### config.mk
export PLATFORM = ihp-sg13g2
export DESIGN_NAME = tage_update_ctrl
export DESIGN_NICKNAME = d
export VERILOG_FILES = /design/src/rtl/tage_pkg.sv /design/src/rtl/tage_lfsr.sv /design/src/rtl/tage_update_ctrl.sv
export SDC_FILE = /design/constraint.sdc
export NUM_CORES = 1
export LEC_CHECK = 0
export ABC_AREA = 1
export BUFFER_PORTS_ARGS = -buffer_cell sg13g2_buf_2
export CAP_MARGIN = 15
export CORE_ASPECT_RATIO = 0.6
export CORE_MARGIN = 24
export CORE_UTILIZATION = 40
export DETAILED_ROUTE_END_ITERATION = 10
export PLACE_DENSITY = 0.73
export SETUP_SLACK_MARGIN = 0.5
export SYNTH_ARGS = -nofsm -noshare
export SYNTH_HDL_FRONTEND = slang
export SYNTH_SLANG_ARGS = --single-unit
### constraint.sdc
create_clock -name clk_i -period 0.8 [get_ports clk_i]
set_input_delay 0.04 -clock clk_i [delete_from_list [all_inputs] [get_ports clk_i]]
set_output_delay 0.04 -clock clk_i [all_outputs]
set_load 0.05 [all_outputs]
### src/rtl/tage_pkg.sv
// Package: tage_pkg
// Types and constants shared by the TAGE predictor blocks: table count,
// use_alt_on_new counter width, allocation LFSR seed, the prediction-counter
// weak values shared with tage_table, and the update-controller state enum.
package tage_pkg;

    localparam int         TAGE_NUM_TABLES = 4;
    localparam int         TAGE_USE_ALT_W  = 4;
    localparam logic [7:0] TAGE_LFSR_SEED  = 8'hA5;

    // Prediction counter in tage_table: a freshly allocated entry is set weak
    // in the direction of the resolved branch.
    localparam int                    TAGE_CTR_W       = 3;
    localparam logic [TAGE_CTR_W-1:0] TAGE_CTR_WEAK_T  = 3'b100;
    localparam logic [TAGE_CTR_W-1:0] TAGE_CTR_WEAK_NT = 3'b011;

    typedef enum logic [1:0] {
        TAGE_IDLE    = 2'd0,
        TAGE_LOOKUP  = 2'd1,
        TAGE_PREDICT = 2'd2,
        TAGE_UPDATE  = 2'd3
    } tage_ctrl_e;

endpackage

### src/rtl/tage_lfsr.sv
// Module: tage_lfsr
// Fibonacci LFSR, shifting toward the MSB with the feedback bit entering at
// bit 0. TAPS marks the register bits XORed into the feedback; the default
// 8'hB8 realises x^8+x^6+x^5+x^4+1. Advances only when en_i is high.
// Ports:
//   clk_i  in   clock
//   rst_i  in   synchronous active-high reset, loads SEED (must be nonzero)
//   en_i   in   advance one step this cycle
//   bit_o  out  current bit 0 of the register
module tage_lfsr #(
    parameter int               WIDTH = 8,
    parameter logic [WIDTH-1:0] SEED  = 'hA5,
    parameter logic [WIDTH-1:0] TAPS  = 'hB8
) (
    input  logic clk_i,
    input  logic rst_i,
    input  logic en_i,
    output logic bit_o
);

    logic [WIDTH-1:0] q;

    always_ff @(posedge clk_i) begin
        if (rst_i) begin
            q <= SEED;
        end else if (en_i) begin
            q <= {q[WIDTH-2:0], ^(q & TAPS)};
        end
    end

    assign bit_o = q[0];

endmodule

### src/rtl/tage_update_ctrl.sv
// Module: tage_update_ctrl
// Sequencing controller for the tagged TAGE tables plus base predictor.
// Flow: IDLE accepts a lookup, LOOKUP waits for the tables' registered
// outputs, PREDICT selects provider/altpred and presents the prediction until
// the branch outcome arrives, UPDATE drives one cycle of per-table strobes.
// New lookups are held off until UPDATE completes so every table's prev_idx
// still names the entry that made the prediction.
//
// Handshake: a request transfers on a cycle where req_valid_i && req_ready_o;
// req_ready_o is high only in IDLE and upstream holds the hash inputs while it
// is low. br_valid_i is looked at only in PREDICT and transfers the outcome
// in that cycle; it is ignored in every other state.
//
// Ports:
//   clk_i, rst_i      clock, synchronous active-high reset
//   req_valid_i/req_ready_o  lookup request handshake
//   base_pred_i       base predictor output (valid in PREDICT)
//   tag_hit_i, pred_i, new_entry_i, u_i  per-table outputs, bit i = table i
//   pred_valid_o, prediction_o  final prediction (valid in PREDICT)
//   br_valid_i, br_result_i     resolved branch outcome
//   br_result_o       registered outcome fed to all tables
//   provider_o, update_u_o, dec_u_o, alloc_o  one-cycle UPDATE strobes
//   state_o           current controller state (observability)
module tage_update_ctrl
    import tage_pkg::*;
#(
    parameter int         NUM_TABLES = TAGE_NUM_TABLES,
    parameter int         USE_ALT_W  = TAGE_USE_ALT_W,
    parameter logic [7:0] LFSR_SEED  = TAGE_LFSR_SEED
) (
    input  logic                    clk_i,
    input  logic                    rst_i,
    input  logic                    req_valid_i,
    output logic                    req_ready_o,
    input  logic                    base_pred_i,
    input  logic [NUM_TABLES-1:0]   tag_hit_i,
    input  logic [NUM_TABLES-1:0]   pred_i,
    input  logic [NUM_TABLES-1:0]   new_entry_i,
    input  logic [2*NUM_TABLES-1:0] u_i,
    output logic                    pred_valid_o,
    output logic                    prediction_o,
    input  logic                    br_valid_i,
    input  logic                    br_result_i,
    output logic                    br_result_o,
    output logic [NUM_TABLES-1:0]   provider_o,
    output logic [NUM_TABLES-1:0]   update_u_o,
    output logic [NUM_TABLES-1:0]   dec_u_o,
    output logic [NUM_TABLES-1:0]   alloc_o,
    output tage_ctrl_e              state_o
);

    localparam int IW = (NUM_TABLES > 1) ? $clog2(NUM_TABLES) : 1;
    localparam logic [USE_ALT_W-1:0] USE_ALT_INIT = USE_ALT_W'(1) << (USE_ALT_W - 1);
    localparam logic [USE_ALT_W-1:0] USE_ALT_MAX  = '1;

    // {found, index} of the highest hitting table.
    function automatic logic [IW:0] find_provider(input logic [NUM_TABLES-1:0] hits);
        logic [IW:0] r;
        r = '0;
        for (int i = 0; i < NUM_TABLES; i++) begin
            if (hits[i]) r = {1'b1, IW'(i)};
        end
        return r;
    endfunction

    // {found, index} of the highest hitting table strictly below prov.
    function automatic logic [IW:0] find_alt(input logic [NUM_TABLES-1:0] hits,
                                             input logic [IW-1:0]       prov);
        logic [IW:0] r;
        r = '0;
        for (int i = 0; i < NUM_TABLES; i++) begin
            if (hits[i] && (i < int'(prov))) r = {1'b1, IW'(i)};
        end
        return r;
    endfunction

    // One-hot of the lowest candidate, or of the second-lowest when asked
    // and one exists.
    function automatic logic [NUM_TABLES-1:0] pick_alloc(input logic [NUM_TABLES-1:0] cand,
                                                         input logic                  take_second);
        logic [NUM_TABLES-1:0] first;
        logic [NUM_TABLES-1:0] second;
        logic                  seen1;
        logic                  seen2;
        first  = '0;
        second = '0;
        seen1  = 1'b0;
        seen2  = 1'b0;
        for (int i = 0; i < NUM_TABLES; i++) begin
            if (cand[i]) begin
                if (!seen1) begin
                    first[i] = 1'b1;
                    seen1    = 1'b1;
                end else if (!seen2) begin
                    second[i] = 1'b1;
                    seen2     = 1'b1;
                end
            end
        end
        return (take_second && seen2) ? second : first;
    endfunction

    tage_ctrl_e state_q;
    tage_ctrl_e state_d;

    logic [USE_ALT_W-1:0] use_alt_q;
    logic                 lfsr_bit;
    logic                 lfsr_adv;

    // Prediction-side signals, derived from the current table outputs.
    logic [IW:0]           prov_r;
    logic [IW:0]           alt_r;
    logic                  have_prov;
    logic [IW-1:0]         prov_idx;
    logic                  have_alt;
    logic [IW-1:0]         alt_idx;
    logic                  prov_pred;
    logic                  alt_pred;
    logic                  final_pred;
    logic [NUM_TABLES-1:0] above;
    logic [NUM_TABLES-1:0] u_zero;

    // Snapshot taken when the outcome is accepted in PREDICT.
    logic                  have_prov_q;
    logic [IW-1:0]         prov_idx_q;
    logic                  prov_pred_q;
    logic                  alt_pred_q;
    logic                  final_q;
    logic                  new_entry_q;
    logic [NUM_TABLES-1:0] above_q;
    logic [NUM_TABLES-1:0] cand_q;
    logic                  br_result_q;

    // Update-side signals, derived only from the snapshot.
    logic                  latch;
    logic [NUM_TABLES-1:0] prov_onehot;
    logic                  mispredict;
    logic                  alloc_ok;
    logic                  use_alt_upd;

    always_comb begin
        above  = '0;
        u_zero = '0;
        prov_r    = find_provider(tag_hit_i);
        have_prov = prov_r[IW];
        prov_idx  = prov_r[IW-1:0];
        alt_r     = find_alt(tag_hit_i, prov_idx);
        have_alt  = have_prov & alt_r[IW];
        alt_idx   = alt_r[IW-1:0];
        prov_pred = have_prov ? pred_i[prov_idx] : base_pred_i;
        alt_pred  = have_alt  ? pred_i[alt_idx]  : base_pred_i;
        // A newly allocated provider is not yet trusted while use_alt leans alt.
        final_pred = (have_prov && new_entry_i[prov_idx] && use_alt_q[USE_ALT_W-1])
                     ? alt_pred : prov_pred;
        for (int i = 0; i < NUM_TABLES; i++) begin
            // With no provider every tagged table is a longer-history candidate.
            above[i]  = !have_prov || (i > int'(prov_idx));
            u_zero[i] = (u_i[2*i +: 2] == 2'b00);
        end
    end

    assign latch       = (state_q == TAGE_PREDICT) && br_valid_i;
    assign prov_onehot = have_prov_q ? (NUM_TABLES'(1) << prov_idx_q) : '0;
    assign mispredict  = (final_q != br_result_q);
    assign alloc_ok    = mispredict && !(have_prov_q && (prov_idx_q == IW'(NUM_TABLES - 1)));
    assign use_alt_upd = have_prov_q && new_entry_q && (prov_pred_q != alt_pred_q);

    always_ff @(posedge clk_i) begin
        if (rst_i) begin
            state_q     <= TAGE_IDLE;
            use_alt_q   <= USE_ALT_INIT;
            have_prov_q <= 1'b0;
            prov_idx_q  <= '0;
            prov_pred_q <= 1'b0;
            alt_pred_q  <= 1'b0;
            final_q     <= 1'b0;
            new_entry_q <= 1'b0;
            above_q     <= '0;
            cand_q      <= '0;
            br_result_q <= 1'b0;
        end else begin
            state_q <= state_d;
            if (latch) begin
                have_prov_q <= have_prov;
                prov_idx_q  <= prov_idx;
                prov_pred_q <= prov_pred;
                alt_pred_q  <= alt_pred;
                final_q     <= final_pred;
                new_entry_q <= have_prov & new_entry_i[prov_idx];
                above_q     <= above;
                cand_q      <= above & u_zero;
                br_result_q <= br_result_i;
            end
            if ((state_q == TAGE_UPDATE) && use_alt_upd) begin
                if (alt_pred_q == br_result_q) begin
                    if (use_alt_q != USE_ALT_MAX) use_alt_q <= use_alt_q + 1'b1;
                end else begin
                    if (use_alt_q != '0) use_alt_q <= use_alt_q - 1'b1;
                end
            end
        end
    end

    always_comb begin
        state_d      = state_q;
        req_ready_o  = 1'b0;
        pred_valid_o = 1'b0;
        provider_o   = '0;
        update_u_o   = '0;
        dec_u_o      = '0;
        alloc_o      = '0;
        lfsr_adv     = 1'b0;
        case (state_q)
            TAGE_IDLE: begin
                req_ready_o = 1'b1;
                if (req_valid_i) state_d = TAGE_LOOKUP;
            end
            TAGE_LOOKUP: begin
                state_d = TAGE_PREDICT;
            end
            TAGE_PREDICT: begin
                pred_valid_o = 1'b1;
                if (br_valid_i) state_d = TAGE_UPDATE;
            end
            TAGE_UPDATE: begin
                provider_o = prov_onehot;
                update_u_o = (prov_pred_q != alt_pred_q) ? prov_onehot : '0;
                if (alloc_ok) begin
                    if (cand_q != '0) alloc_o = pick_alloc(cand_q, lfsr_bit);
                    else              dec_u_o = above_q;
                end
                lfsr_adv = 1'b1;
                state_d  = TAGE_IDLE;
            end
            default: state_d = TAGE_IDLE;
        endcase
    end

    assign prediction_o = pred_valid_o & final_pred;
    assign br_result_o  = br_result_q;
    assign state_o      = state_q;

    tage_lfsr #(
        .WIDTH (8),
        .SEED  (LFSR_SEED),
        .TAPS  (8'hB8)
    ) u_lfsr (
        .clk_i (clk_i),
        .rst_i (rst_i),
        .en_i  (lfsr_adv),
        .bit_o (lfsr_bit)
    );

endmodule
==> results of run 1 <==
==> final cells by class <==
class | instances | area share [%]
tie | 30 | 3.53
sequential | 30 | 24.1
timing repair buffer | 166 | 35.0
multi-input combinational | 178 | 30.6
clock buffer | 12 | 2.47
inverter | 37 | 4.15
clock inverter | 2 | 0.177
==> cells in the final DEF, fill, tap and decap left out, drive strengths merged <==
master / count
nor2b: 11
buf: 178
xor2: 1
inv: 39
a22oi: 2
tiehi: 30
nor2: 27
nor4: 1
nand2: 44
a21oi: 32
o21ai: 20
nor3: 11
dfrbpq: 30
nand3: 12
nand3b: 1
nand2b: 4
xnor2: 6
a221oi: 1
or2: 1
nand4: 2
a21o: 1
and3: 1
==> metal layers <==
metal,global-route usage (%),vias to the layer above
Metal1,-,1215
Metal2,17.8,1085
Metal3,11.3,145
Metal4,0.254,4
Metal5,0,-
==> logic make-up after synthesis <==
kind of cell / Yosys count / share of synthesized area (%)
flip-flops: 30 / 44.1
buffers and inverters: 43 / 7.67
AND/OR/NAND/NOR: 115 / 29.1
XOR/XNOR: 7 / 3.05
AO/OA/AOI/OAI: 56 / 15.9
other: 1 / 0.218
==> through the flow <==
stage / hold WS (ns) / util, %
floorplan: 0.161 / -
global placement: 0.199 / 58.5
detailed placement: 0.198 / 58.5
CTS: -0.0426 / 73.7
global route: -0.0465 / 77.0
finish: -0.0311 / 77.0
==> critical path, stage by stage, from the launching register on <==
cell,delay [ns]
dfrbpq_2,0.19
buf_1,0.06
buf_2,0.07
buf_8,0.07
nor2b_2,0.12
nand2_2,0.15
buf_8,0.12
inv_8,0.03
buf_8,0.07
o21ai_1,0.09
a21oi_1,0.10
==> worst min-delay path by stage <==
stage,from,to,slack [ns],cells past startpoint
2_1_floorplan,tag_hit_i[3],above_q[3]$_SDFFE_PP0P_,0.16,3
3_3_place_gp,rst_i,state_o[0]$_SDFFE_PP0P_,0.20,2
3_5_place_dp,rst_i,state_o[0]$_SDFFE_PP0P_,0.20,2
4_1_cts,rst_i,state_o[0]$_SDFFE_PP0P_,-0.04,2
5_1_grt,rst_i,state_o[0]$_SDFFE_PP0P_,-0.05,2
6_report,rst_i,state_o[0]$_SDFFE_PP0P_,-0.03,2
==> power groups by stage <==
stage          sequential (µW)  clock (µW)  combinational (µW)
2_1_floorplan             2120           0                 239
3_3_place_gp              2100           0                 419
3_5_place_dp              2100           0                 429
4_1_cts                   2080         869                 612
5_1_grt                   2080         966                 751
6_report                  2080         884                 704
==> state kept, by name, summed over array words and instances, names as in the netlist <==
register,flops
new_entry_q,1
cand_q,4
u_lfsr.q,8
final_q,1
have_prov_q,1
alt_pred_q,1
prov_pred_q,1
prov_idx_q,2
above_q,4
br_result_o,1
use_alt_q,4
state_o,2
==> timing repair <==
item,4_1_cts,5_1_grt
setup buffers,28,14
setup endpoints to repair,52,52
gates cloned,0,0
resized for setup,123,26
endpoints found under the hold margin,2,2
pin swaps,24,26
==> summary.md, run 1 <==
| Metric | Value |
|---|---|
| Outcome | `finished with violations` |
| Failing checks | `negative hold slack, negative setup slack` |
| Ant diodes | `0` |
| Final hold vios | `2` |
| Switch share | `21.9%` |
| Count leader, synth | `nand2_1` |
| Internal | `2870 µW` |
| Die width | `166 µm` |
| Register area share after synthesis | `44.1%` |
| Placed Cells | `399` |
| Clock skew | `0.0122 ns` |
| Sink Count | `30` |
| Synth warn | `1` |
| Via density | `5.38` |
| H-tree depth | `3` |
| Launch point of the worst reg-to-reg path | `state_o[1]$_SDFFE_PP0P_` |
| Max-fanout violation count | `0` |
| Count of different cell masters after synthesis | `31` |
| Drt drc | `0` |
| Worst min path class | `in2reg` |
| Worst-path clk slew | `0.04 ns` |
| TNS Setup | `-15.52 ns` |
| Flops & latches, synth | `30` |
| Cell taking the most area after synthesis | `dfrbpq_1` |
| Grt ovf | `0` |
| Most frequent cells after synthesis | `39 x nand2_1, 36 x inv_1, 30 x a21oi_1, 30 x dfrbpq_1, 26 x nor2_1` |
| CP startpoint | `state_o[1]$_SDFFE_PP0P_` |
| CP endpoint kind | `flip-flop` |
| Tap cells | `0` |
| R2R Setup Slk | `-0.41 ns` |
| Power Density | `596 nW/µm²` |
| Final wirelength | `11400 µm` |
| Combinational share of power | `19.2%` |
| Final HPWL DP | `6670 µm` |
| RePlAce Congestion | `0.545` |
| Seq pwr share | `56.7%` |
| Vias in the first global route | `2377` |
| Synth Flop Type | `dfrbpq_1` |
| Period minus WS final | `1.21 ns` |
| Vias | `2449` |
| CTS tree | `done` |
| Pin count of the biggest net entering global routing | `9` |
| Fill count | `310` |
| IO Count | `48` |
| Metal2 wire length | `5410 µm` |
| DRT iter0 DRCs | `188` |
| CP Class | `reg2reg` |
| Area occupied by multi-input gates | `1880 µm²` |
| Core ar. | `8000 µm²` |
| Area post-placement | `4680 µm²` |
| Routed Antenna Nets | `0` |
| Peak supply drop | `8.65 mV` |
| # Max-Cap Violations | `0` |
| All-Layer GR Usage | `7.14%` |
| Die Y | `119 µm` |
| Place WS | `-0.214 ns` |
| WL Metal4 | `1230 µm` |
| Crit start category | `flip-flop` |
| Slew margin rel. | `91.3%` |
| Share of layout cells above drive strength 1 | `41.3%` |
| Sequential cell area | `1480 µm²` |
| WP data required | `0.89 ns` |
| Clk pwr share | `24.1%` |
| P_sw | `803 µW` |
| Actual slew at the worst max-slew pin | `0.218 ns` |
| DIE AREA | `19700 µm²` |
| Antenna violations before repair | `0` |
| Yosys top cell area share | `44.1%` |
| Skew-Pair Late Insertion Delay | `0.23 ns` |
| Post-Synthesis Cell Area | `3330 µm²` |
| NumNets Final | `478` |
| Crit path to | `prov_pred_q$_SDFFE_PP0P_` |
| Final period utilization | `152%` |
| Fin. max-slew vios | `0` |
| RSZ-0062 raised after global routing | `true` |
| P_leak | `0.184 µW` |
| Syn Area/Cell | `13.2 µm²` |
| Total power after layout | `3670 µW` |
| Setup ws final | `-0.415 ns` |
| DR pass1 iterations | `4` |
| Post-Synthesis Cells | `252` |
| Port-buffer cells | `47` |
| Top cells by area, synth | `dfrbpq_1 44%, nand2_1 8.5%, a21oi_1 8.2%` |
| Worst-path maximum fanout | `6` |
| Root buffer cell | `buf_4` |
| Maximum root-to-sink buffer count | `2` |
| Endpoints failing setup | `51` |
| Row Count | `18` |
| Non-Filler Cell Area, Final | `6160 µm²` |
| Hold WS | `-0.0311 ns` |
| FMAX | `0.823 GHz` |
| CP arrival | `1.31 ns` |
| Metal3 routed WL | `4700 µm` |
| Worst reg2reg path depth | `10` |
| Num CTS Buffers | `9` |
| RR Endpoint | `prov_pred_q$_SDFFE_PP0P_` |
| Area growth syn-to-layout | `84.8%` |
| WL/cell | `25.0 µm` |
| First-pass GRT wire length | `15700 µm` |
| Post-Layout Cell Count | `455` |
| DR top layer | `Metal5` |
| Initial Util | `41.7%` |
(Power assumes the default switching activity.)
==> inputs of run 2 (changes only) <==
GPL_TIMING_DRIVEN = 0   (was default)
MAX_ROUTING_LAYER = Metal4   (was default)
PLACE_DENSITY = default   (was 0.73)
==> summary.md, run 2 (synthesized netlist as in run 1, its figures left out) <==
| Metric | Value |
|---|---|
| Worst min path class | `in2reg` |
| DIE AREA | `19700 µm²` |
| Seq pwr share | `55.7%` |
| Peak supply drop | `7.51 mV` |
| WL/cell | `25.3 µm` |
| Area occupied by multi-input gates | `1860 µm²` |
| Clock skew | `0.00775 ns` |
| Root buffer cell | `buf_4` |
| Grt ovf | `0` |
| Routed Antenna Nets | `0` |
| CP endpoint kind | `output port` |
| Post-Layout Cell Count | `416` |
| Max FFs per register | `8` |
| CP Class | `reg2out` |
| Internal | `2960 µW` |
| Area post-placement | `4210 µm²` |
| Switch share | `21.0%` |
| Ant diodes | `0` |
| FMAX | `0.790 GHz` |
| TNS Setup | `-13.24 ns` |
| First-pass GRT wire length | `14500 µm` |
| Outcome | `finished with violations` |
| RR Endpoint | `use_alt_q[2]$_SDFFE_PP0P_` |
| Final period utilization | `158%` |
| Num CTS Buffers | `9` |
| H-tree depth | `3` |
| Final wirelength | `10500 µm` |
| Core ar. | `8000 µm²` |
| Worst-path maximum fanout | `3` |
| Initial Util | `41.7%` |
| IO Count | `48` |
| Hold WS | `-0.000694 ns` |
| Fill count | `323` |
| Port-buffer cells | `46` |
| Final hold vios | `1` |
| Sequential cell area | `1480 µm²` |
| Worst-path clk slew | `0.04 ns` |
| All-Layer GR Usage | `9.10%` |
| Setup ws final | `-0.466 ns` |
| Skew-Pair Late Insertion Delay | `0.23 ns` |
| Clk pwr share | `24.3%` |
| Max-fanout violation count | `0` |
| Final HPWL DP | `6390 µm` |
| Antenna violations before repair | `0` |
| Tap cells | `0` |
| Launch point of the worst reg-to-reg path | `br_result_o$_SDFFE_PP0P_` |
| Finished Core Util | `77.8%` |
| Actual slew at the worst max-slew pin | `0.274 ns` |
| Endpoints failing setup | `50` |
| Vias in the first global route | `2241` |
| Placed Cells | `335` |
| RePlAce Congestion | `0.673` |
| Crit start category | `flip-flop` |
| Power Density | `602 nW/µm²` |
| Most frequent cells in the layout | `42 x buf_1, 33 x buf_8, 33 x buf_2` |
| WP data required | `0.76 ns` |
| P_sw | `788 µW` |
| Sink Count | `30` |
| Pin count of the biggest net entering global routing | `9` |
| Row Count | `18` |
| Die width | `166 µm` |
| # Max-Cap Violations | `0` |
| Fin. max-slew vios | `0` |
| Share of layout cells above drive strength 1 | `42.5%` |
| CTS tree | `done` |
| Drt drc | `0` |
| NumNets Final | `437` |
| Commonest non-fill, non-tap cell in the layout | `buf_1` |
| Crit path to | `alloc_o[2]` |
| Via density | `5.35` |
| Non-Filler Cell Area, Final | `6230 µm²` |
| CP startpoint | `cand_q[1]$_SDFFE_PP0P_` |
| Area growth syn-to-layout | `86.8%` |
| Hold path depth | `2` |
| Maximum root-to-sink buffer count | `2` |
| R2R Setup Slk | `-0.31 ns` |
| Period minus WS final | `1.27 ns` |
| Die Y | `119 µm` |
| DRT iter0 DRCs | `135` |
| CP arrival | `1.23 ns` |
| Total power after layout | `3750 µW` |
| Most flops, register | `u_lfsr.q` |
| RSZ-0062 raised after global routing | `true` |
| DR pass1 iterations | `4` |
| Combinational share of power | `20.1%` |
| Failing checks | `negative hold slack, negative setup slack` |
| P_leak | `0.183 µW` |
| Vias | `2224` |
| Slew margin rel. | `89.1%` |
| Worst reg2reg path depth | `8` |
run 2: cell count changes in the layout (fill, tap and decap cells not counted), moves of 2 or more:
cell | previous run | this run
nand2_2 | 17 | 15
nor2_2 | 9 | 13
a21oi_1 | 11 | 17
buf_16 | 6 | 19
buf_8 | 38 | 33
a21oi_2 | 21 | 15
buf_2 | 49 | 33
nor2_1 | 18 | 14
buf_1 | 74 | 42
nand2_1 | 27 | 29
run 2: per-stage QoR:
step | hold slack, ns | worst slack (ns)
floorplan | 0.161 | -0.384
global placement | 0.232 | -0.312
detailed placement | 0.217 | -0.477
CTS | -0.0199 | -0.403
global route | -0.0209 | -0.588
finish | -0.000694 | -0.466
run 2: worst min path at each step:
stage,from,end,slack (ns)
after floorplan,tag_hit_i[3],above_q[3]$_SDFFE_PP0P_,0.16
after global placement,req_valid_i,state_o[0]$_SDFFE_PP0P_,0.23
after detailed placement,rst_i,cand_q[1]$_SDFFE_PP0P_,0.22
after CTS,rst_i,cand_q[1]$_SDFFE_PP0P_,-0.02
after global routing,rst_i,cand_q[1]$_SDFFE_PP0P_,-0.02
final,rst_i,cand_q[1]$_SDFFE_PP0P_,-0.0007
run 2: power by group through the flow:
stage,Sequential (µW),Combinational (µW),Clock [µW]
after floorplan,2120,239,0
after global placement,2110,367,0
after detailed placement,2110,384,0
after CTS,2080,605,903
after global routing,2090,801,996
final,2090,753,909
run 2: layer usage:
metal   GRT usage (%)  wire (µm)  share of wire, %
Metal2           15.1       5340                51
Metal3           11.3       4720                45
Metal4          0.138        448               4.3
Metal5              -          0                 0
run 2: layout make-up:
cell class	count	area share, %
flip-flops and latches	30	23.8
multi-input cells	178	29.8
clock inverters	2	0.175
repair buffers	119	33.6
plain buffers	6	2.53
clock buffers	14	2.68
tie cells	30	3.50
inverters	37	3.85
run 2: critical path, cell delays in order (launching register included):
cell	delay, ns
dfrbpq_2	0.22
nand2_2	0.07
a21oi_2	0.07
o21ai_1	0.12
buf_1	0.10
buf_1	0.07
nand2_2	0.05
nand2_2	0.07
nor3_2	0.13
buf_8	0.12
run 2: repair_timing:
| item | CTS | global route |
|---|---|---|
| gates resized for setup | 123 | 43 |
| endpoints found under the hold margin | 2 | 2 |
| setup buffers | 36 | 29 |
| pin swaps | 26 | 27 |
| endpoints found under the setup margin | 52 | 52 |
